This run uses the ASAP7 PDK with modified .lib files. The gates' delay, capacitance and power values were changed, so the results differ from those of the original ASAP7. The other PDK files (.lef, .gds, wire RC) are unchanged.

`src/rtl/load_store_unit.sv`:
```
// Load/store unit: turns CPU byte/half/word requests into memory beats,
// splitting misaligned accesses into ascending single-byte beats.
module load_store_unit #(
  parameter int MEM_BYTES = 256
) (
  input  logic        clk,
  input  logic        rst_n,
  input  logic        req_valid,
  output logic        req_ready,
  input  logic        req_write,
  input  logic [1:0]  req_size,
  input  logic        req_unsigned,
  input  logic [31:0] req_addr,
  input  logic [31:0] req_wdata,
  output logic        resp_valid,
  output logic [31:0] resp_rdata,
  output logic        resp_error,
  output logic        mem_read,
  output logic        mem_write,
  output logic [1:0]  mem_size,
  output logic [31:0] address,
  output logic [31:0] write_data,
  input  logic [31:0] read_data
);

  localparam logic [1:0] IDLE    = 2'd0;
  localparam logic [1:0] ISSUE   = 2'd1;
  localparam logic [1:0] CAPTURE = 2'd2;
  localparam logic [1:0] RESP    = 2'd3;

  localparam logic [1:0] SIZE_BYTE    = 2'b00;
  localparam logic [1:0] SIZE_HALF    = 2'b01;
  localparam logic [1:0] SIZE_WORD    = 2'b10;
  localparam logic [1:0] SIZE_ILLEGAL = 2'b11;

  logic [1:0]  state_reg, state_next;
  logic [1:0]  beat_reg, beat_next;
  logic        write_reg;
  logic        unsigned_reg;
  logic        aligned_reg;
  logic        error_reg;
  logic [1:0]  size_reg;
  logic [31:0] addr_reg;
  logic [31:0] wdata_reg;
  logic [7:0]  lane_reg [4];

  logic        accept;
  logic [1:0]  req_span;
  logic [32:0] req_last_byte;
  logic        req_error;
  logic        req_aligned;
  logic [1:0]  final_beat;
  logic        last_beat;
  logic [31:0] data_word;
  logic [31:0] load_value;

  assign req_ready = rst_n && (state_reg == IDLE);
  assign accept    = req_valid && req_ready;

  // Range check is done on a 33-bit sum so an address near 2^32 cannot wrap into range.
  always_comb begin
    req_span    = 2'd0;
    req_aligned = 1'b1;
    case (req_size)
      SIZE_HALF: begin
        req_span    = 2'd1;
        req_aligned = (req_addr[0] == 1'b0);
      end
      SIZE_WORD: begin
        req_span    = 2'd3;
        req_aligned = (req_addr[1:0] == 2'b00);
      end
      default: begin
        req_span    = 2'd0;
        req_aligned = 1'b1;
      end
    endcase
  end

  assign req_last_byte = {1'b0, req_addr} + {31'b0, req_span};
  assign req_error     = (req_size == SIZE_ILLEGAL) || (req_last_byte >= 33'(MEM_BYTES));

  always_comb begin
    final_beat = 2'd0;
    if (!aligned_reg) begin
      final_beat = (size_reg == SIZE_HALF) ? 2'd1 : 2'd3;
    end
  end

  assign last_beat = (beat_reg == final_beat);

  always_comb begin
    state_next = state_reg;
    beat_next  = beat_reg;
    case (state_reg)
      IDLE: begin
        if (accept) begin
          state_next = req_error ? RESP : ISSUE;
          beat_next  = 2'd0;
        end
      end
      ISSUE: begin
        if (!write_reg) begin
          state_next = CAPTURE;
        end else if (last_beat) begin
          state_next = RESP;
        end else begin
          beat_next = beat_reg + 2'd1;
        end
      end
      CAPTURE: begin
        if (last_beat) begin
          state_next = RESP;
        end else begin
          state_next = ISSUE;
          beat_next  = beat_reg + 2'd1;
        end
      end
      default: begin
        state_next = IDLE;
        beat_next  = 2'd0;
      end
    endcase
  end

  always_ff @(posedge clk or negedge rst_n) begin
    if (!rst_n) begin
      state_reg <= IDLE;
      beat_reg  <= 2'd0;
    end else begin
      state_reg <= state_next;
      beat_reg  <= beat_next;
    end
  end

  always_ff @(posedge clk or negedge rst_n) begin
    if (!rst_n) begin
      write_reg    <= 1'b0;
      unsigned_reg <= 1'b0;
      aligned_reg  <= 1'b0;
      error_reg    <= 1'b0;
      size_reg     <= 2'b00;
      addr_reg     <= 32'd0;
      wdata_reg    <= 32'd0;
    end else if (accept) begin
      write_reg    <= req_write;
      unsigned_reg <= req_unsigned;
      aligned_reg  <= req_aligned;
      error_reg    <= req_error;
      size_reg     <= req_size;
      addr_reg     <= req_addr;
      wdata_reg    <= req_wdata;
    end
  end

  // Each byte lane loads either from its own slice (aligned beat) or from
  // read_data[7:0] when the current split beat targets that lane.
  genvar gi;
  generate
    for (gi = 0; gi < 4; gi++) begin : g_lane
      always_ff @(posedge clk or negedge rst_n) begin
        if (!rst_n) begin
          lane_reg[gi] <= 8'd0;
        end else if (accept) begin
          lane_reg[gi] <= 8'd0;
        end else if (state_reg == CAPTURE) begin
          if (aligned_reg) begin
            lane_reg[gi] <= read_data[8*gi +: 8];
          end else if (beat_reg == 2'(gi)) begin
            lane_reg[gi] <= read_data[7:0];
          end
        end
      end
    end
  endgenerate

  assign data_word = {lane_reg[3], lane_reg[2], lane_reg[1], lane_reg[0]};

  always_comb begin
    load_value = data_word;
    case (size_reg)
      SIZE_BYTE: load_value = unsigned_reg ? {24'd0, data_word[7:0]}
                                           : {{24{data_word[7]}}, data_word[7:0]};
      SIZE_HALF: load_value = unsigned_reg ? {16'd0, data_word[15:0]}
                                           : {{16{data_word[15]}}, data_word[15:0]};
      default:   load_value = data_word;
    endcase
  end

  always_comb begin
    mem_read   = 1'b0;
    mem_write  = 1'b0;
    mem_size   = SIZE_BYTE;
    address    = 32'd0;
    write_data = 32'd0;
    if (state_reg == ISSUE) begin
      mem_read  = !write_reg;
      mem_write = write_reg;
      mem_size  = aligned_reg ? size_reg : SIZE_BYTE;
      address   = addr_reg + {30'd0, beat_reg};
      if (write_reg) begin
        write_data = aligned_reg ? wdata_reg : {24'd0, wdata_reg[{beat_reg, 3'b000} +: 8]};
      end
    end
  end

  assign resp_valid = (state_reg == RESP);
  assign resp_error = (state_reg == RESP) && error_reg;
  assign resp_rdata = ((state_reg == RESP) && !error_reg && !write_reg) ? load_value : 32'd0;

endmodule

```
`config.mk`:
```
export PLATFORM = asap7
export DESIGN_NAME = load_store_unit
export DESIGN_NICKNAME = d
export VERILOG_FILES = /design/src/rtl/load_store_unit.sv
export SDC_FILE = /design/constraint.sdc
export NUM_CORES = 1
export LEC_CHECK = 0
export BC_NLDM_LIB_FILES = /design/modified/asap7sc7p5t_AO_RVT_FF_nldm_211120.lib /design/modified/asap7sc7p5t_INVBUF_RVT_FF_nldm_220122.lib /design/modified/asap7sc7p5t_OA_RVT_FF_nldm_211120.lib /design/modified/asap7sc7p5t_SIMPLE_RVT_FF_nldm_211120.lib /design/modified/asap7sc7p5t_SEQ_RVT_FF_nldm_220123.lib
export BUFFER_PORTS_ARGS = -buffer_cell BUFx2_ASAP7_75t_R
export CORE_AREA = 2 2 13.6 18.3
export CORNER = BC
export CTS_BUF_LIST = BUFx16f_ASAP7_75t_R
export CTS_CLUSTER_SIZE = 25
export DETAILED_ROUTE_END_ITERATION = 8
export DIE_AREA = 0 0 15.6 20.3
export GPL_TIMING_DRIVEN = 0
export PLACE_DENSITY_LB_ADDON = 0.15
export SKIP_LAST_GASP = 1
export SYNTH_ARGS = -nofsm -noshare
export SYNTH_HDL_FRONTEND = slang
export SYNTH_SLANG_ARGS = --single-unit
export TNS_END_PERCENT = 1
```
`constraint.sdc`:
```
# times in ps, capacitances in fF
create_clock -name clk -period 290 [get_ports clk]
set_clock_uncertainty 5 [all_clocks]
set_input_delay 29 -clock clk [delete_from_list [all_inputs] [get_ports clk]]
set_output_delay 29 -clock clk [all_outputs]
set_load 2 [all_outputs]
```
`asap7_excerpts/config.mk`:
```
# Excerpt of asap7/config.mk
# A value set with ?= is a default, which the design's own settings replace.
export DONT_USE_CELLS          = *x1p*_ASAP7* *xp*_ASAP7*
export DONT_USE_CELLS          += SDF* ICG*
export IO_PLACER_H             ?= M4
export IO_PLACER_V             ?= M5
export MIN_ROUTING_LAYER       ?= M2
export MIN_CLK_ROUTING_LAYER   ?= M4
export MAX_ROUTING_LAYER       ?= M7
```
`asap7_excerpts/tech.lef`:
```
# Excerpt of asap7/lef/asap7_tech_1x_201209.lef
LAYER M2
  TYPE ROUTING ;
  DIRECTION HORIZONTAL ;
  WIDTH 0.018 ;
  PITCH 0.045 0.036 ;
END M2
LAYER M3
  TYPE ROUTING ;
  DIRECTION VERTICAL ;
  PITCH 0.036 ;
  WIDTH 0.018 ;
END M3
LAYER M4
  TYPE ROUTING ;
  DIRECTION HORIZONTAL ;
  PITCH 0.048 ;
  WIDTH 0.024 ;
END M4
LAYER M5
  TYPE ROUTING ;
  DIRECTION VERTICAL ;
  PITCH 0.048 ;
  WIDTH 0.024 ;
END M5
LAYER M6
  TYPE ROUTING ;
  DIRECTION HORIZONTAL ;
  PITCH 0.064 ;
  WIDTH 0.032 ;
END M6
LAYER M7
  TYPE ROUTING ;
  DIRECTION VERTICAL ;
  PITCH 0.064 ;
  WIDTH 0.032 ;
  TYPE ROUTING ;
  DIRECTION VERTICAL ;
END M7
# Excerpt of asap7/lef/asap7sc7p5t_28_R_1x_220121a.lef
SITE asap7sc7p5t
  CLASS CORE ;
  SIZE 0.054 BY 0.270 ;
END asap7sc7p5t
```
`asap7_excerpts/setRC.tcl`:
```
# Excerpt of asap7/setRC.tcl
# Resistance in kohm and capacitance in fF, per um of wire. Final timing uses extracted values instead.
set_layer_rc -layer M2 -resistance 4.62311E-02 -capacitance 1.84542E-01
set_layer_rc -layer M3 -resistance 3.63251E-02 -capacitance 1.53955E-01
set_layer_rc -layer M4 -resistance 2.03083E-02 -capacitance 1.89434E-01
set_layer_rc -layer M5 -resistance 1.93005E-02 -capacitance 1.71593E-01
set_layer_rc -layer M6 -resistance 1.18619E-02 -capacitance 1.76146E-01
set_layer_rc -layer M7 -resistance 1.25311E-02 -capacitance 1.47030E-01
set_wire_rc -signal -resistance 3.23151E-02 -capacitance 1.73323E-01
set_wire_rc -clock -resistance 5.13971E-02 -capacitance 1.44549E-01
```
`asap7_excerpts/modified/cells.lib`:
```
/* modified .lib (not the original values) */
/* Excerpt of the modified library that the flow read. Cells: for some kinds of gate, the type with
   the most total area after synthesis (run 1). Some cells of the worst setup path after layout (run
   1) are included. Some of that path's arcs have their delay table, with only the index points near
   the path's slews and loads. Of an arc's conditions, only those that set its delay on the path are
   kept. Further tables are examples, with their first few index points only. Units and nominal
   conditions, the same in each file, are given once. Other cells, attributes and tables are
   omitted. */
/* /design/modified/asap7sc7p5t_AO_RVT_FF_nldm_211120.lib (modified) */
library (asap7sc7p5t_AO_RVT_FF_nldm_211120) {
  delay_model : table_lookup;
  capacitive_load_unit (1,ff);
  leakage_power_unit : "1pW";
  time_unit : "1ps";
  voltage_unit : "1V";
  input_threshold_pct_fall : 50;
  input_threshold_pct_rise : 50;
  nom_voltage : 0.77;
  output_threshold_pct_fall : 50;
  output_threshold_pct_rise : 50;
  slew_lower_threshold_pct_fall : 10;
  slew_lower_threshold_pct_rise : 10;
  slew_upper_threshold_pct_fall : 90;
  slew_upper_threshold_pct_rise : 90;
  lu_table_template (delay_template_7x7_x1) {
    variable_1 : input_net_transition;
    variable_2 : total_output_net_capacitance;
  }
  power_lut_template (power_template_7x7_x1) {
    variable_1 : input_transition_time;
    variable_2 : total_output_net_capacitance;
  }
  cell (AO21x1_ASAP7_75t_R) {
    area : 0.08748;
    leakage_power () {
      value : 47.5688;
    }
    pin (Y) {
      direction : output;
      function : "(A1 * A2) + (B)";
      timing () {
        related_pin : "A1";
        timing_sense : positive_unate;
        timing_type : combinational;
        cell_rise (delay_template_7x7_x1) {
          index_1 ("5, 10, 20");
          index_2 ("0.72, 1.44");
          values ( \
            "7.50636, 8.89112", \
            "8.04084, 9.42786", \
            "8.92576, 10.3382" \
          );
        }
      }
      internal_power () {
        related_pin : "B";
        when : "(!A1 * !A2)";
        rise_power (power_template_7x7_x1) {
          index_1 ("5, 10");
          index_2 ("0.72, 1.44, 2.88");
          values ( \
            "0.0847028, 0.0886876, 0.0921434", \
            "0.0806358, 0.0839147, 0.0874915" \
          );
        }
      }
    }
    pin (A1) {
      direction : input;
      capacitance : 0.595208;
    }
    pin (A2) {
      direction : input;
      capacitance : 0.608806;
    }
    pin (B) {
      direction : input;
      capacitance : 0.609084;
    }
  }
}
/* /design/modified/asap7sc7p5t_INVBUF_RVT_FF_nldm_220122.lib (modified) */
library (asap7sc7p5t_INVBUF_RVT_FF_nldm_211120) {
  lu_table_template (delay_template_7x7_x1) {
    variable_1 : input_net_transition;
    variable_2 : total_output_net_capacitance;
  }
  cell (BUFx2_ASAP7_75t_R) {
    area : 0.0729;
    leakage_power () {
      value : 43.4893;
    }
    pin (Y) {
      direction : output;
      function : "A";
    }
    pin (A) {
      direction : input;
      capacitance : 0.605894;
    }
  }
  cell (BUFx6f_ASAP7_75t_R) {
    area : 0.1458;
    pin (Y) {
      direction : output;
      function : "A";
      timing () {
        related_pin : "A";
        timing_sense : positive_unate;
        timing_type : combinational;
        cell_fall (delay_template_7x7_x1) {
          index_1 ("5, 10, 20");
          index_2 ("2.88, 5.76, 11.52, 23.04");
          values ( \
            "6.88064, 7.84287, 9.45988, 12.3284", \
            "7.88541, 8.84062, 10.4695, 13.3323", \
            "9.69995, 10.67, 12.2691, 15.1302" \
          );
        }
      }
    }
    pin (A) {
      direction : input;
      capacitance : 1.39982;
    }
  }
  cell (INVx1_ASAP7_75t_R) {
    area : 0.04374;
    leakage_power () {
      value : 21.2005;
    }
    pin (Y) {
      direction : output;
      function : "!A";
      timing () {
        related_pin : "A";
        timing_sense : negative_unate;
        timing_type : combinational;
        cell_fall (delay_template_7x7_x1) {
          index_1 ("20, 40, 80");
          index_2 ("1.44, 2.88, 5.76");
          values ( \
            "7.11214, 10.0512, 14.8744", \
            "9.11169, 13.086, 19.0749", \
            "11.5675, 16.8147, 24.9388" \
          );
        }
      }
    }
    pin (A) {
      direction : input;
      capacitance : 0.717902;
    }
  }
}
/* /design/modified/asap7sc7p5t_OA_RVT_FF_nldm_211120.lib (modified) */
library (asap7sc7p5t_OA_RVT_FF_nldm_211120) {
  lu_table_template (delay_template_7x7_x1) {
    variable_1 : input_net_transition;
    variable_2 : total_output_net_capacitance;
  }
  cell (OA21x2_ASAP7_75t_R) {
    area : 0.10206;
    leakage_power () {
      value : 53.2769;
    }
    pin (Y) {
      direction : output;
      function : "(A1 * B) + (A2 * B)";
    }
    pin (A1) {
      direction : input;
      capacitance : 0.748212;
    }
    pin (A2) {
      direction : input;
      capacitance : 0.784673;
    }
    pin (B) {
      direction : input;
      capacitance : 0.769948;
    }
  }
  cell (OAI21x1_ASAP7_75t_R) {
    area : 0.11664;
    pin (Y) {
      direction : output;
      function : "(!A1 * !A2) + (!B)";
      timing () {
        related_pin : "A2";
        timing_sense : negative_unate;
        timing_type : combinational;
        cell_rise (delay_template_7x7_x1) {
          index_1 ("5, 10");
          index_2 ("0.72, 1.44");
          values ( \
            "7.62249, 9.5004", \
            "8.79694, 10.7015" \
          );
        }
      }
    }
    pin (A1) {
      direction : input;
      capacitance : 1.49944;
    }
    pin (A2) {
      direction : input;
      capacitance : 1.30549;
    }
    pin (B) {
      direction : input;
      capacitance : 1.66846;
    }
  }
}
/* /design/modified/asap7sc7p5t_SIMPLE_RVT_FF_nldm_211120.lib (modified) */
library (asap7sc7p5t_SIMPLE_RVT_FF_nldm_250407) {
  lu_table_template (delay_template_7x7) {
    variable_1 : input_net_transition;
    variable_2 : total_output_net_capacitance;
  }
  power_lut_template (power_template_7x7) {
    variable_1 : input_transition_time;
    variable_2 : total_output_net_capacitance;
  }
  cell (AND3x1_ASAP7_75t_R) {
    area : 0.08748;
    cell_leakage_power : 33.5308;
    leakage_power () {
      value : 33.5308;
    }
    pin (Y) {
      direction : output;
      function : "(A * B * C)";
      timing () {
        related_pin : "A";
        timing_sense : positive_unate;
        timing_type : combinational;
        cell_rise (delay_template_7x7) {
          index_1 ("5, 10");
          index_2 ("0.72, 1.44");
          values ( \
            "10.262, 11.9299", \
            "11.0801, 12.7387" \
          );
        }
      }
    }
    pin (A) {
      direction : input;
      capacitance : 0.895051;
    }
    pin (B) {
      direction : input;
      capacitance : 0.839052;
    }
    pin (C) {
      direction : input;
      capacitance : 0.884221;
    }
  }
  cell (FAx1_ASAP7_75t_R) {
    area : 0.20412;
    cell_leakage_power : 74.1693;
    leakage_power () {
      value : 74.1693;
    }
    pin (CON) {
      direction : output;
      function : "(!A * !B) + (!A * !CI) + (!B * !CI)";
      timing () {
        related_pin : "A";
        timing_sense : negative_unate;
        timing_type : combinational;
        when : "(B * !CI)";
        cell_rise (delay_template_7x7) {
          index_1 ("40, 80, 160");
          index_2 ("1.44, 2.88");
          values ( \
            "16.8956, 22.0815", \
            "20.9813, 27.0746", \
            "26.9466, 34.381" \
          );
        }
      }
    }
    pin (SN) {
      direction : output;
      function : "(A * B * !CI) + (A * !B * CI) + (!A * B * CI) + (!A * !B * !CI)";
    }
    pin (A) {
      direction : input;
      capacitance : 2.39064;
    }
    pin (B) {
      direction : input;
      capacitance : 2.62312;
    }
    pin (CI) {
      direction : input;
      capacitance : 1.93201;
    }
  }
  cell (NAND2x1_ASAP7_75t_R) {
    area : 0.08748;
    cell_leakage_power : 32.13;
    leakage_power () {
      value : 32.13;
    }
    pin (Y) {
      direction : output;
      function : "(!A) + (!B)";
      timing () {
        related_pin : "A";
        timing_sense : negative_unate;
        timing_type : combinational;
        cell_rise (delay_template_7x7) {
          index_1 ("5, 10, 20");
          index_2 ("0.72, 1.44, 2.88");
          values ( \
            "7.67739, 9.65963, 13.5128", \
            "9.30004, 11.2941, 15.1735", \
            "12.1714, 14.544, 18.5764" \
          );
        }
      }
    }
    pin (A) {
      direction : input;
      capacitance : 1.35951;
    }
    pin (B) {
      direction : input;
      capacitance : 1.36149;
    }
  }
  cell (NOR2x1_ASAP7_75t_R) {
    area : 0.08748;
    cell_leakage_power : 20.6428;
    leakage_power () {
      value : 20.6428;
    }
    pin (Y) {
      direction : output;
      function : "(!A * !B)";
      timing () {
        related_pin : "A";
        timing_sense : negative_unate;
        timing_type : combinational;
        cell_rise (delay_template_7x7) {
          index_1 ("5, 10, 20");
          index_2 ("0.72, 1.44, 2.88");
          values ( \
            "7.13901, 9.12662, 13.0141", \
            "8.42133, 10.4724, 14.3794", \
            "10.0734, 12.5188, 16.8601" \
          );
        }
      }
      internal_power () {
        related_pin : "B";
        rise_power (power_template_7x7) {
          index_1 ("5, 10, 20");
          index_2 ("0.72, 1.44");
          values ( \
            "0.582777, 0.596245", \
            "0.567803, 0.578972", \
            "0.565157, 0.570824" \
          );
        }
      }
    }
    pin (A) {
      direction : input;
      capacitance : 1.23107;
    }
    pin (B) {
      direction : input;
      capacitance : 1.24773;
    }
  }
  cell (OR3x1_ASAP7_75t_R) {
    area : 0.08748;
    cell_leakage_power : 36.4034;
    leakage_power () {
      value : 36.4034;
    }
    pin (Y) {
      direction : output;
      function : "(A) + (B) + (C)";
    }
    pin (A) {
      direction : input;
      capacitance : 0.627547;
    }
    pin (B) {
      direction : input;
      capacitance : 0.58866;
    }
    pin (C) {
      direction : input;
      capacitance : 0.620417;
    }
  }
  cell (OR4x1_ASAP7_75t_R) {
    area : 0.10206;
    pin (Y) {
      direction : output;
      function : "(A) + (B) + (C) + (D)";
      timing () {
        related_pin : "D";
        timing_sense : positive_unate;
        timing_type : combinational;
        cell_fall (delay_template_7x7) {
          index_1 ("10, 20");
          index_2 ("0.72, 1.44, 2.88");
          values ( \
            "16.8143, 18.6547, 21.664", \
            "17.7783, 19.6237, 22.6329" \
          );
        }
      }
    }
    pin (A) {
      direction : input;
      capacitance : 0.630653;
    }
    pin (B) {
      direction : input;
      capacitance : 0.589099;
    }
    pin (C) {
      direction : input;
      capacitance : 0.587841;
    }
    pin (D) {
      direction : input;
      capacitance : 0.605225;
    }
  }
  cell (TIEHIx1_ASAP7_75t_R) {
    area : 0.04374;
    cell_leakage_power : 0.536205;
    leakage_power () {
      value : 0.536205;
    }
    pin (H) {
      direction : output;
      function : "1";
    }
  }
  cell (XOR2x2_ASAP7_75t_R) {
    area : 0.16038;
    cell_leakage_power : 137.216;
    leakage_power () {
      value : 137.216;
    }
    pin (Y) {
      direction : output;
      function : "(A * !B) + (!A * B)";
      timing () {
        related_pin : "A";
        timing_sense : non_unate;
        timing_type : combinational;
        cell_rise (delay_template_7x7) {
          index_1 ("5, 10, 20");
          index_2 ("1.44, 2.88");
          values ( \
            "15.0214, 16.7025", \
            "15.9756, 17.6594", \
            "17.635, 19.3203" \
          );
        }
      }
    }
    pin (A) {
      direction : input;
      capacitance : 0.91616;
    }
    pin (B) {
      direction : input;
      capacitance : 0.995201;
    }
  }
}
/* /design/modified/asap7sc7p5t_SEQ_RVT_FF_nldm_220123.lib (modified) */
library (asap7sc7p5t_SEQ_RVT_FF_nldm_220123) {
  lu_table_template (delay_template_7x7) {
    variable_1 : input_net_transition;
    variable_2 : total_output_net_capacitance;
  }
  power_lut_template (passive_power_template_7x1) {
    variable_1 : input_transition_time;
  }
  cell (DFFASRHQNx1_ASAP7_75t_R) {
    area : 0.37908;
    leakage_power () {
      value : 93.4288;
    }
    pin (QN) {
      direction : output;
      function : "IQN";
      timing () {
        related_pin : "CLK";
        timing_sense : non_unate;
        timing_type : rising_edge;
        cell_fall (delay_template_7x7) {
          index_1 ("5, 10");
          index_2 ("5.76, 11.52, 23.04");
          values ( \
            "58.0816, 74.0835, 102.648", \
            "59.6626, 75.6639, 104.204" \
          );
        }
      }
    }
    pin (CLK) {
      direction : input;
      capacitance : 0.457868;
      internal_power () {
        when : "(!D * !RESETN * !SETN * !QN)";
        rise_power (passive_power_template_7x1) {
          index_1 ("5, 10");
          values ( \
            "0.22077, 0.217576" \
          );
        }
      }
    }
    pin (D) {
      direction : input;
      capacitance : 0.56732;
    }
    pin (RESETN) {
      direction : input;
      capacitance : 0.730647;
    }
    pin (SETN) {
      direction : input;
      capacitance : 1.05966;
    }
    ff (IQN,IQNN) {
      clear : "!SETN";
      clocked_on : "CLK";
      next_state : "!D";
      preset : "!RESETN";
    }
  }
}
```
Results with the modified .lib:
# Word-level counts from Yosys, hierarchy flattened
# Cells that the tools add are included.
# word_totals
regBits,106
input_bits,103
output_inout_bits,103
elab_cells,98
# classes
addsub,3
order_cmp,1
eq_ne,14
shift,1
muxes,42
bitwise,1
n_reduce_logical,23
# op_table
op,count
$mux W32,7
$mux W8,16
$pmux W32 S2,1
$add A32 B2 Y33,1
$ge A33 B9 Y1 const B,1
$add A32 B2 Y32,1
$shiftx A32 B6 Y8,1
$mux W2,12
$eq A2 B2 Y1 const B,6
$pmux W2 S3,2
$reduce_and A2 Y1,6
$reduce_bool A3 Y1,4
$eq A2 B1 Y1 const B,4
$logic_not A2 Y1,4
$logic_and A1 B1 Y1,5
$ne A2 B2 Y1 const B,2
$pmux W2 S2,1
$ne A3 B3 Y1 const B,1
$add A2 B1 Y2 const B,1
$eq A2 B2 Y1,1
$logic_not A1 Y1,2
$mux W1,2
$pmux W1 S2,1
$reduce_bool A2 Y1,1
other kinds (2),2

# Longest topological paths before layout
# Gate-level depths: netlist (run 1).
# logic_depth
ltp_word,8
depth_mapped,13
depth_no_buf,9

# Worst setup path after synthesis (run 1)
# Ideal clock, no wire load.
# synth_path
kind,register to output
start,register beat_reg[0]
end,output address[26]
t_arrival_ps,228.5
required_ps,256.0
setup_slack_ps,27.5
path_stages_with_launch,12
n_path_buf,2
cell_sequence,DFFASRHQNx1 > BUFx2 > BUFx2 > OR2x2 > FAx1 > INVx1 > OR5x1 > OR5x1 > OR4x1 > OR5x1 > XOR2x2 > AND2x2
# synth_via
elab_chain_len,2
# synth_rtl
item,line_no,text
from (decl),37,"logic [1:0] beat_reg, beat_next;"
from (signal assigned),132,beat_reg <= beat_next;
$add A32 B2 Y32,200,"address = addr_reg + {30'd0, beat_reg};"
$mux W32,196,if (state_reg == ISSUE) begin
to (decl),21,"output logic [31:0] address,"
# Every way passes these cells.

# Worst setup path in the final report (run 1)
# layout_path
start,register beat_reg[1]
end,output address[29]
# Same word-level chain as after synthesis.

# Cells and area after synthesis (run 1), for the excerpt's cell types
# synth_cells_by_type
cell,count,total_area_um2
DFFASRHQNx1,106,40.182
NOR2x1,103,9.010
AO21x1,89,7.786
OA21x2,53,5.409
BUFx2,53,3.864
AND3x1,44,3.849
OAI21x1,32,3.732
OR3x1,38,3.324
NAND2x1,33,2.887
INVx1,60,2.624
XOR2x2,11,1.764
OR4x1,11,1.123
BUFx6f,2,0.292
FAx1,1,0.204
TIEHIx1,1,0.044
other types (17),131,14.332
total,768,100.427

# Cell delays on the worst setup path of the routed design (run 1)
# Extracted parasitics: loads include the wires, and delays are computed at the effective capacitance, not at the whole load.
# layout_launch
kind,register to output
launch_clk_at_ps,22.6
# layout_arcs
cell,arc,edges,input_wire_delay_ps,input_transition_ps,load_fF,arc_delay_ps,t_out_ps
DFFASRHQNx1,CLK -> QN,rise -> fall,0.0,5.7,6.05,58.8,81.5
FAx1,A -> CON,fall -> rise,0.8,44.5,2.02,19.4,101.7
INVx1,A -> Y,rise -> fall,0.2,27.3,1.65,8.3,110.1
OR5x1,D -> Y,fall -> fall,0.1,10.4,2.29,24.3,134.6
OR4x1,D -> Y,fall -> fall,0.3,13.4,1.47,19.0,153.9
BUFx6f,A -> Y,fall -> fall,0.1,9.3,8.65,8.6,162.6
OR5x1,E -> Y,fall -> fall,2.4,10.3,2.84,25.8,190.7
OR2x2,B -> Y,fall -> fall,0.3,15.0,1.42,12.3,203.3
BUFx6f,A -> Y,fall -> fall,0.1,5.4,5.62,7.6,211.0
OAI21x1,A2 -> Y,fall -> rise,0.6,5.4,0.67,7.6,219.1
OA211x2,B -> Y,rise -> rise,0.1,17.0,0.65,20.9,240.0
BUFx2,A -> Y,rise -> rise,0.0,7.8,2.38,8.8,248.9
# layout_capture
t_arrival_ps,249.2
required_ps,256.0
setup_slack_ps,6.8

Results with the modified .lib:
==> results.sh, run 1 <==
export IMPL_slew_headroom_pct=58.04
export IMPL_layout_common_cells="BUFx2 (254), DFFASRHQNx1 (106), TIEHIx1 (106), NOR2x1 (103), AO21x1 (89)"
export IMPL_dpl_cell_count=1195
export IMPL_syn_area_per_cell_sq_um=0.1308
export IMPL_criticalPathCategory="reg2out"
export IMPL_ioPinCount=206
export IMPL_ir_worst_vdd_v=0.006032
export IMPL_clk_pin_slew_ps=7
export IMPL_leakagePower_nw=33.98
export IMPL_dr_pass1_iters=4
export IMPL_area_growth_pct=26.99
export IMPL_fin_crit_ps=283.2
export IMPL_outcome="finished clean"
export IMPL_crit_path_cell_trace="FAx1 -> INVx1 -> OR5x1 -> OR4x1 -> BUFx6f -> OR5x1 -> OR2x2 -> BUFx6f -> OAI21x1 -> OA211x2 -> BUFx2"
export IMPL_combPwrFrac_pct=53.0
export IMPL_clock_latency_ps=24
export IMPL_first_iter_violations=252
export IMPL_synth_warnings=1
export IMPL_fin_crit_sh_pct=97.67
export IMPL_p_clk_share_pct=13.8
export IMPL_start_util_pct=54.81
export IMPL_postLayoutCoreUtil_pct=69.60
export IMPL_tritoncts="built"
export IMPL_final_common_cell="BUFx2"
export IMPL_dp_hpwl_mm=2.250
export IMPL_port_buffers=203
export IMPL_gp_congestion=0.5832
export IMPL_power_mw=2.813
export IMPL_whs_ps=1.057
export IMPL_wl_per_cell_microns=2.259
export IMPL_coreArea_sq_um=183.2
export IMPL_setup_viol=0
export IMPL_slew_violations=0
export IMPL_rsz0062_at_grt="false"
export IMPL_hold_viol=0
export IMPL_power_share_sequential_pct=33.3
export IMPL_place_ws_ps=5.640
export IMPL_vias_per_cell=6.864
export IMPL_worstMarginPinSlew_ps=134.3
export IMPL_fin_nets=1196
export IMPL_ys_seq_area_share_pct=40.01
export IMPL_end_kind="primary output"
export IMPL_vias=8333
export IMPL_p_per_area_mw_per_mm2=22060
export IMPL_hp_class="in2async"
export IMPL_cts_buffer_depth=2
export IMPL_cts_hold_buf=0
export IMPL_arrival_ps=249
export IMPL_layout_drive_gt1_share_pct=37.23
export IMPL_grt_max_degree=71
export IMPL_rows=59
export IMPL_crit_path_max_fanout=7
export IMPL_maxCapViolations=0
export IMPL_yosysUniqueCellTypes=32
export IMPL_synthCells=768
export IMPL_slowest_delay_ps=59
export IMPL_grt_pass1_vias=7674
export IMPL_clock_fmax_mhz=3531
export IMPL_stdcell_area_sq_um=127.5
export IMPL_grt_pass1_wl_mm=4.133
export IMPL_setup_ws_ps=6.754
export IMPL_htreeDepth=3
export IMPL_fp_dieW_microns=15.60
export IMPL_grt_remaining_overflow=0
export IMPL_cts_root_buf="BUFx16f"
export IMPL_ant_nets=0
export IMPL_cp_top_family="simple AND/OR/NAND/NOR gates"
export IMPL_final_cell_count_no_fill=1214
export IMPL_wl_mm=2.743
export IMPL_grt_usage_pct=10.31
export IMPL_ys_seq_elements=106
export IMPL_die_h_microns=20.30
export IMPL_path_buf_inv=4
export IMPL_synth_cell_area_sq_um=100.4
export IMPL_placed_area_sq_um=123.6
export IMPL_p_int_mw=1.355
export IMPL_slowest_stage="DFFASRHQNx1"
export IMPL_power_switching_share_pct=51.84
export IMPL_dieArea_sq_um=316.7
export IMPL_diodes=0
export IMPL_fin_setup_tns_ps=0
export IMPL_cp_start_kind="flip-flop"
export IMPL_p_switching_mw=1.459
export IMPL_drcViolationCount=0
export IMPL_cts_sinks=106
export IMPL_cts_buffers=9
export IMPL_worst_ep_required_time_ps=256
==> kinds of logic (layout without fill, tap and decap cells) <==
kind of cell | after synthesis | after routing | synth area share [%]
compound gates | 227 | 227 | 23.65
xor+xnor | 12 | 12 | 1.916
fa+ha+maj | 1 | 1 | 0.2033
buf+inv | 117 | 340 | 6.925
flops | 106 | 106 | 40.01
other cells | 1 | 106 | 0.04355
simple gates | 304 | 304 | 27.25
==> cell usage after synthesis <==
cell / number / area, sq um
AND2x2: 38 / 3.324
AND3x1: 44 / 3.849
AND4x1: 8 / 0.8165
AND5x1: 4 / 0.4666
AO21x1: 89 / 7.786
AO221x1: 2 / 0.2916
AO22x1: 8 / 1.050
AO32x1: 10 / 1.166
AOI21x1: 15 / 1.750
BUFx2: 53 / 3.864
BUFx3: 2 / 0.1750
BUFx6f: 2 / 0.2916
DFFASRHQNx1: 106 / 40.18
FAx1: 1 / 0.2041
INVx1: 60 / 2.624
NAND2x1: 33 / 2.887
NOR2x1: 103 / 9.010
NOR3x1: 1 / 0.1604
OA211x2: 7 / 0.8165
OA21x2: 53 / 5.409
OA22x2: 1 / 0.1458
OA31x2: 2 / 0.4374
OAI21x1: 32 / 3.732
OAI22x1: 8 / 1.166
OR2x2: 14 / 1.225
OR3x1: 38 / 3.324
OR3x4: 1 / 0.1312
OR4x1: 11 / 1.123
OR5x1: 9 / 1.050
TIEHIx1: 1 / 0.04374
XNOR2x2: 1 / 0.1604
XOR2x2: 11 / 1.764
==> final cells by class <==
class | instances | area (sq um)
timing repair buffer | 209 | 15.56
buffer | 56 | 4.301
clock buffer | 10 | 3.208
tie | 106 | 4.636
multi-input combinational | 544 | 53.26
tap | 118 | 3.441
inverter | 60 | 2.624
clock inverter | 5 | 0.3208
fill | 1095 | 55.70
sequential | 106 | 40.18
==> timing repair <==
| action | in CTS | in global routing |
|---|---|---|
| endpoints found under the setup margin | 8 | 3 |
| gates cloned | 0 | 0 |
| gates resized for setup | 3 | 0 |
| pin swaps | 0 | 2 |
| setup buffers | 1 | 4 |
==> metal layers <==
layer  vias to the layer above  GRT usage, %  wire length (microns)
M7                           -             0                      0
M6                           0             0                      0
M5                           2         4.147                    186
M4                         136         4.092                    346
M3                         603         22.05                   1378
M2                        4426         20.05                    831
M1                        3166             -                      -
==> worst paths after layout <==
check	start	end	slack, ps	depth (start not counted)
max in group asynchronous	rst_n	wdata_reg[15]	208	2
max	beat_reg[1]	address[29]	7	11
max reg2reg	beat_reg[1]	data_word[16]	73	6
min	rst_n	data_word[25]	1	1
min in group clk	req_wdata[13]	wdata_reg[13]	2	2
min reg2reg	data_word[2]	data_word[2]	35	2
==> worst register-to-register path, stage delays in order, from the launching register on <==
cell	delay, ps
DFFASRHQNx1	59
INVx1	13
NAND2x1	48
AO21x1	15
BUFx2	12
NAND2x1	30
OAI21x1	19
==> power groups by stage <==
| stage | clock, mW | combinational, mW | sequential (mW) |
|---|---|---|---|
| 2_1_floorplan | 0 | 1.23 | 0.898 |
| 3_3_place_gp | 0 | 1.47 | 0.933 |
| 3_5_place_dp | 0 | 1.48 | 0.937 |
| 4_1_cts | 0.389 | 1.49 | 0.935 |
| 5_1_grt | 0.405 | 1.57 | 0.952 |
| 6_report | 0.387 | 1.49 | 0.936 |
Note: power is estimated with default switching activity, not from simulation.
==> run 2: changes to the inputs <==
- ABC_AREA: not set -> 1
- CORE_AREA: 2 2 13.6 18.3 -> 2 2 14.3 19.4
- DIE_AREA: 0 0 15.6 20.3 -> 0 0 16.3 21.4
Results with the modified .lib:
==> run 2 against run 1 <==
Net effect: the run now ends with hold timing unresolved; utilization down 1.1 points; sequential power down 22%; fmax up 0.76%; non-clock buffer count down 10; cell count up 18%; final area up 12%; synthesized cell count up 28%; synthesized area up 15%; sequential share of layout area down 3.3 points; via count up 19%; total power down 2.0%; largest cell class unchanged.
==> results.sh, run 2 <==
export IMPL_place_ws_ps=19.15
export IMPL_coreArea_sq_um=207.6
export IMPL_cts_buffers=9
export IMPL_vias_per_cell=6.902
export IMPL_stdcell_area_sq_um=142.2
export IMPL_wl_m4_microns=365
export IMPL_dp_hpwl_mm=2.718
export IMPL_layout_common_cells="BUFx2 (252), AND3x1 (176), INVx1 (164), AO21x1 (155)"
export IMPL_wl_per_cell_microns=2.272
export IMPL_fp_dieW_microns=16.30
export IMPL_end_kind="primary output"
export IMPL_fin_setup_tns_ps=0
export IMPL_synthArstFlopShare_pct=100.0
export IMPL_rows=63
export IMPL_cts_buffer_depth=2
export IMPL_cp_start_kind="flip-flop"
export IMPL_grt_max_degree=58
export IMPL_yosysMostFrequentCell="AND3x1"
export IMPL_wl_m2_microns=998
export IMPL_fin_nets=1405
export IMPL_dr_pass1_iters=3
export IMPL_m3_wirelength_mm=1.714
export IMPL_criticalPathCategory="reg2out"
export IMPL_grt_usage_pct=11.05
export IMPL_ant_nets=0
export IMPL_grt_pass1_vias=9188
export IMPL_r2r_end="data_word[6]"
export IMPL_yosysUniqueCellTypes=32
export IMPL_clock_fmax_mhz=3557
export IMPL_ys_top_cells_by_area="DFFASRHQNx1 (35%), AND3x1 (13%), AO21x1 (12%)"
export IMPL_drcViolationCount=0
export IMPL_placed_area_sq_um=138.8
export IMPL_arrival_ps=247
export IMPL_slew_violations=0
export IMPL_area_growth_pct=23.02
export IMPL_grt_pass1_wl_mm=4.891
export IMPL_whs_ps=-0.4426
export IMPL_clk_pin_slew_ps=7
export IMPL_outcome="finished with violations"
export IMPL_ys_seq_area_share_pct=34.76
export IMPL_layout_drive_gt1_share_pct=33.15
export IMPL_grt_remaining_overflow=0
export IMPL_fin_crit_ps=281.1
export IMPL_synth_cell_area_sq_um=115.6
export IMPL_crit_path_max_fanout=4
export IMPL_final_common_cell="BUFx2"
export IMPL_setup_ws_ps=8.894
export IMPL_wl_mm=3.254
export IMPL_cts_sinks=106
export IMPL_start_util_pct=55.69
export IMPL_slew_headroom_pct=58.69
export IMPL_hp_class="in2async"
export IMPL_synth_warnings=1
export IMPL_gp_congestion=0.5585
export IMPL_maxCapViolations=0
export IMPL_ir_worst_vdd_v=0.006461
export IMPL_first_iter_violations=202
export IMPL_r2r_slack_ps=98
export IMPL_netlist_top_cells_count="AND3x1 (176), INVx1 (160), AO21x1 (155), DFFASRHQNx1 (106), AND2x2 (90)"
export IMPL_tritoncts="built"
export IMPL_fin_crit_sh_pct=96.93
export IMPL_yosysTopAreaCellShare_pct=34.76
export IMPL_vias=9884
export IMPL_rr_worst_depth=8
export IMPL_die_h_microns=21.40
export IMPL_leakagePower_nw=40.98
export IMPL_clock_latency_ps=23
export IMPL_worst_ep_required_time_ps=256
export IMPL_rsz0062_at_grt="false"
export IMPL_dieArea_sq_um=348.8
export IMPL_port_buffers=201
export IMPL_ioPinCount=206
export IMPL_cts_root_buf="BUFx16f"
export IMPL_synthCells=983
export IMPL_ys_flop_type="DFFASRHQNx1"
export IMPL_ys_seq_elements=106
export IMPL_setup_viol=0
export IMPL_syn_area_per_cell_sq_um=0.1176
export IMPL_diodes=0
export IMPL_violations="hold timing"
export IMPL_hold_viol=2
export IMPL_p_per_area_mw_per_mm2=19380
export IMPL_rr_startpoint="aligned_reg"
export IMPL_worstMarginPinSlew_ps=132.2
export IMPL_htreeDepth=3
export IMPL_synth_top_cell_by_area="DFFASRHQNx1"
-- run 2: cell types whose count changed after synthesis, moves of 32 or more --
cell     change
AND3x1     +132
OR3x1       -35
OAI21x1     -32
NOR2x1      -79
AND2x2      +52
INVx1      +100
AO21x1      +66
-- run 2: repair_timing --
action / in CTS / in global routing
hold buffers: 0 / 0
pin swaps: 2 / 1
endpoints found under the setup margin: 6 / 10
setup buffers: 0 / 0
gates resized for setup: 2 / 3
-- run 2: kinds of logic (layout without fill, tap and decap cells) --
| family | after synthesis | count (layout) | share of synthesized area (%) |
|---|---|---|---|
| simple gates | 385 | 385 | 30.31 |
| other cells | 1 | 106 | 0.03784 |
| fa+ha+maj | 1 | 1 | 0.1766 |
| flops | 106 | 106 | 34.76 |
| xor+xnor | 17 | 17 | 2.384 |
| compound gates | 258 | 258 | 22.78 |
| buf+inv | 215 | 433 | 9.560 |
-- run 2: stage by stage --
stage	power (mW)	hold WS (ps)	utilization, %	cells
after floorplan	2.083	6.590	-	1088
after global routing	2.871	2.058	68.51	1432
after detailed placement	2.387	28.41	66.88	1416
after CTS	2.755	2.329	68.46	1432
after global placement	2.366	28.32	66.73	1415
final	2.757	-0.4426	68.51	1432
-- run 2: layout make-up --
cell class / count / area [sq um]
Clock buffer: 9 / 2.887
Tap cell: 126 / 3.674
Inverter: 162 / 7.144
Clock inverter: 7 / 0.3645
Sequential cell: 106 / 40.18
Timing Repair Buffer: 202 / 14.97
Multi-Input combinational cell: 661 / 64.40
Buffer: 53 / 3.951
Fill cell: 1286 / 65.38
Tie cell: 106 / 4.636
-- run 2: worst max-delay path by stage --
stage | start | endpoint | slack (ps) | cells past startpoint
detailed placement | beat_reg[0] | address[25] | 19 | 13
global route | beat_reg[0] | address[28] | 0.7 | 14
finish | addr_reg[0] | address[28] | 9 | 13
floorplan | beat_reg[0] | address[25] | 46 | 12
global placement | beat_reg[0] | address[25] | 20 | 13
CTS | beat_reg[0] | address[28] | 0.6 | 14
-- run 2: metal layers --
metal	part of all wire, %	vias up	global-route usage [%]
M3	53	684	25.13
M4	11	138	2.710
M1	-	3805	-
M5	5.4	0	3.924
M7	0	-	0
M6	0	0	0
M2	31	5257	21.52
-- run 2: power by group --
part / internal, mW / switching [mW] / total (mW)
Combinational: 0.522 / 1.14 / 1.67
Sequential: 0.604 / 0.126 / 0.730
Clock: 0.159 / 0.202 / 0.361
Total: 1.29 / 1.47 / 2.76
-- run 2: worst max-delay path, cell delays in order, from the launching register on --
cell and delay, ps:
DFFASRHQNx1 45, INVx1 14, NAND2x2 10, FAx1 19, AND3x2 19, AND3x1 16
AND3x2 16, AND3x2 18, AND3x1 15, AND3x2 17, AND2x2 10, AOI21x1 4
AND2x2 9, BUFx2 8
==> run 3: changes to the inputs <==
- clock period: 290 -> 300 ps (I/O delays scaled with it)
Results with the modified .lib:
==> run 3 against run 2 <==
Net effect: the flow now finishes without violations; sequential power down 3.3%; clock power down 3%; non-clock buffer count unchanged; cell count unchanged; setup slack better by 0.36 ps; flip-flop and latch count unchanged; hold slack better by 1.3 ps; first-iteration DRC count up 7.9%; critical path depth up 1; final area about the same; global-route usage about the same; utilization about the same; largest cell class unchanged.
==> results.sh, run 3 (synthesized netlist as in run 2, its figures left out) <==
export IMPL_outcome="finished clean"
export IMPL_power_switching_share_pct=53.33
export IMPL_grt_max_degree=58
export IMPL_setup_viol=0
export IMPL_start_util_pct=55.69
export IMPL_area_growth_pct=22.94
export IMPL_placed_area_sq_um=138.8
export IMPL_vias_per_cell=6.924
export IMPL_cp_start_kind="flip-flop"
export IMPL_rsz0062_at_grt="false"
export IMPL_final_common_cell="BUFx2"
export IMPL_ant_nets=0
export IMPL_p_switching_mw=1.419
export IMPL_wl_per_cell_microns=2.264
export IMPL_top_layer="M5"
export IMPL_slew_violations=0
export IMPL_clk_pin_slew_ps=7
export IMPL_m3_wirelength_mm=1.718
export IMPL_p_int_mw=1.241
export IMPL_drcViolationCount=0
export IMPL_fin_crit_ps=290.7
export IMPL_die_h_microns=21.40
export IMPL_fin_crit_sh_pct=96.92
export IMPL_clock_latency_ps=23
export IMPL_first_iter_violations=218
export IMPL_cts_buffers=9
export IMPL_slowest_stage="DFFASRHQNx1"
export IMPL_vias=9915
export IMPL_dr_pass1_iters=3
export IMPL_worstMarginPinSlew_ps=131.7
export IMPL_crit_path_max_fanout=8
export IMPL_arrival_ps=256
export IMPL_cts_setup_buffers=0
export IMPL_wl_m2_microns=987
export IMPL_crit_path_cell_trace="BUFx2 -> INVx2 -> NAND2x1 -> FAx1 -> AND3x2 -> AND3x1 -> AND3x2 -> AND3x2 -> AND3x1 -> AND3x2 -> AND2x2 -> AOI21x1 -> AND2x2 -> BUFx2"
export IMPL_final_cell_count_no_fill=1432
export IMPL_wl_m4_microns=360
export IMPL_fp_dieW_microns=16.30
export IMPL_grt_remaining_overflow=0
export IMPL_ioPinCount=206
export IMPL_path_buf_inv=3
export IMPL_rows=63
export IMPL_coreArea_sq_um=207.6
export IMPL_grt_usage_pct=11.05
export IMPL_tritoncts="built"
export IMPL_cts_root_buf="BUFx16f"
export IMPL_diodes=0
export IMPL_layout_drive_gt1_share_pct=33.08
export IMPL_dieArea_sq_um=348.8
export IMPL_wl_mm=3.242
export IMPL_crit_path_frequent_cell="AND3x2"
export IMPL_grt_pass1_vias=9186
export IMPL_cp_top_family="simple AND/OR/NAND/NOR gates"
export IMPL_cts_buffer_depth=2
export IMPL_slowest_delay_ps=37
export IMPL_fin_setup_tns_ps=0
export IMPL_htreeDepth=3
export IMPL_rr_worst_depth=8
export IMPL_gp_congestion=0.5585
export IMPL_p_per_area_mw_per_mm2=18710
export IMPL_r2r_slack_ps=107
export IMPL_end_kind="primary output"
export IMPL_dp_hpwl_mm=2.718
export IMPL_cts_sinks=106
export IMPL_slew_headroom_pct=58.83
export IMPL_worst_ep_required_time_ps=265
export IMPL_clock_fmax_mhz=3439
export IMPL_power_share_sequential_pct=26.5
export IMPL_leakagePower_nw=40.92
export IMPL_ir_worst_vdd_v=0.006243
export IMPL_hold_viol=0
export IMPL_hp_class="in2async"
export IMPL_rr_startpoint="aligned_reg"
export IMPL_combPwrFrac_pct=60.4
export IMPL_criticalPathCategory="reg2out"
export IMPL_grt_pass1_wl_mm=4.890
export IMPL_stdcell_area_sq_um=142.1
export IMPL_whs_ps=0.8992
export IMPL_layout_common_cells="BUFx2 (253), AND3x1 (176), INVx1 (164), AO21x1 (155)"
export IMPL_p_clk_share_pct=13.1
export IMPL_dpl_cell_count=1416
export IMPL_r2r_end="data_word[6]"
export IMPL_port_buffers=201
export IMPL_fin_nets=1405
export IMPL_maxCapViolations=0
==> run 3: worst max-delay path by stage <==
| stage | from | end | slack, ps | cells after the start |
|---|---|---|---|---|
| 5_1_grt | beat_reg[0] | address[28] | 0.1 | 14 |
| 6_report | beat_reg[0] | address[28] | 9 | 14 |
| 2_1_floorplan | beat_reg[0] | address[25] | 55 | 12 |
| 3_5_place_dp | beat_reg[0] | address[25] | 28 | 13 |
| 4_1_cts | beat_reg[0] | address[25] | 2 | 13 |
| 3_3_place_gp | beat_reg[0] | address[25] | 29 | 13 |
==> run 3: stage by stage <==
stage	setup slack, ps	total power, mW	utilization [%]
after global routing	0.1391	2.772	68.46
after CTS	1.913	2.662	68.45
after global placement	29.34	2.288	66.73
after floorplan	54.60	2.014	-
final	9.254	2.660	68.46
after detailed placement	28.15	2.308	66.88
==> run 3: final cells by class <==
class,count,area (sq um)
sequential,106,40.18
fill,1287,65.46
tap,126,3.674
clock inverter,7,0.3645
inverter,162,7.130
clock buffer,9,2.887
tie,106,4.636
buffer,53,3.937
multi-input combinational,661,64.34
timing repair buffer,202,14.97
==> run 3: power by group through the flow <==
stage          clock (mW)  sequential, mW  combinational [mW]
2_1_floorplan           0           0.697                1.32
3_3_place_gp            0           0.705                1.58
3_5_place_dp            0           0.710                1.60
4_1_cts             0.351           0.707                1.60
5_1_grt             0.365           0.718                1.69
6_report            0.349           0.706                1.61
==> run 3: worst register-to-register path, delay by kind of cell, from the launching register on <==
family          cells  stage delay, ps
simple gates        2              45
flops               1              38
compound gates      2              28
buf+inv             4              61
==> run 3: per-layer routing <==
metal | GRT usage [%] | vias to the layer above
M7 | 0 | -
M6 | 0 | 0
M5 | 3.924 | 0
M4 | 2.710 | 139
M3 | 25.13 | 683
M2 | 21.50 | 5288
M1 | - | 3805
==> run 3: what timing repair did <==
item / CTS / global route
resized for setup: 0 / 2
setup endpoints to repair: 0 / 8
hold buffers: 0 / 0
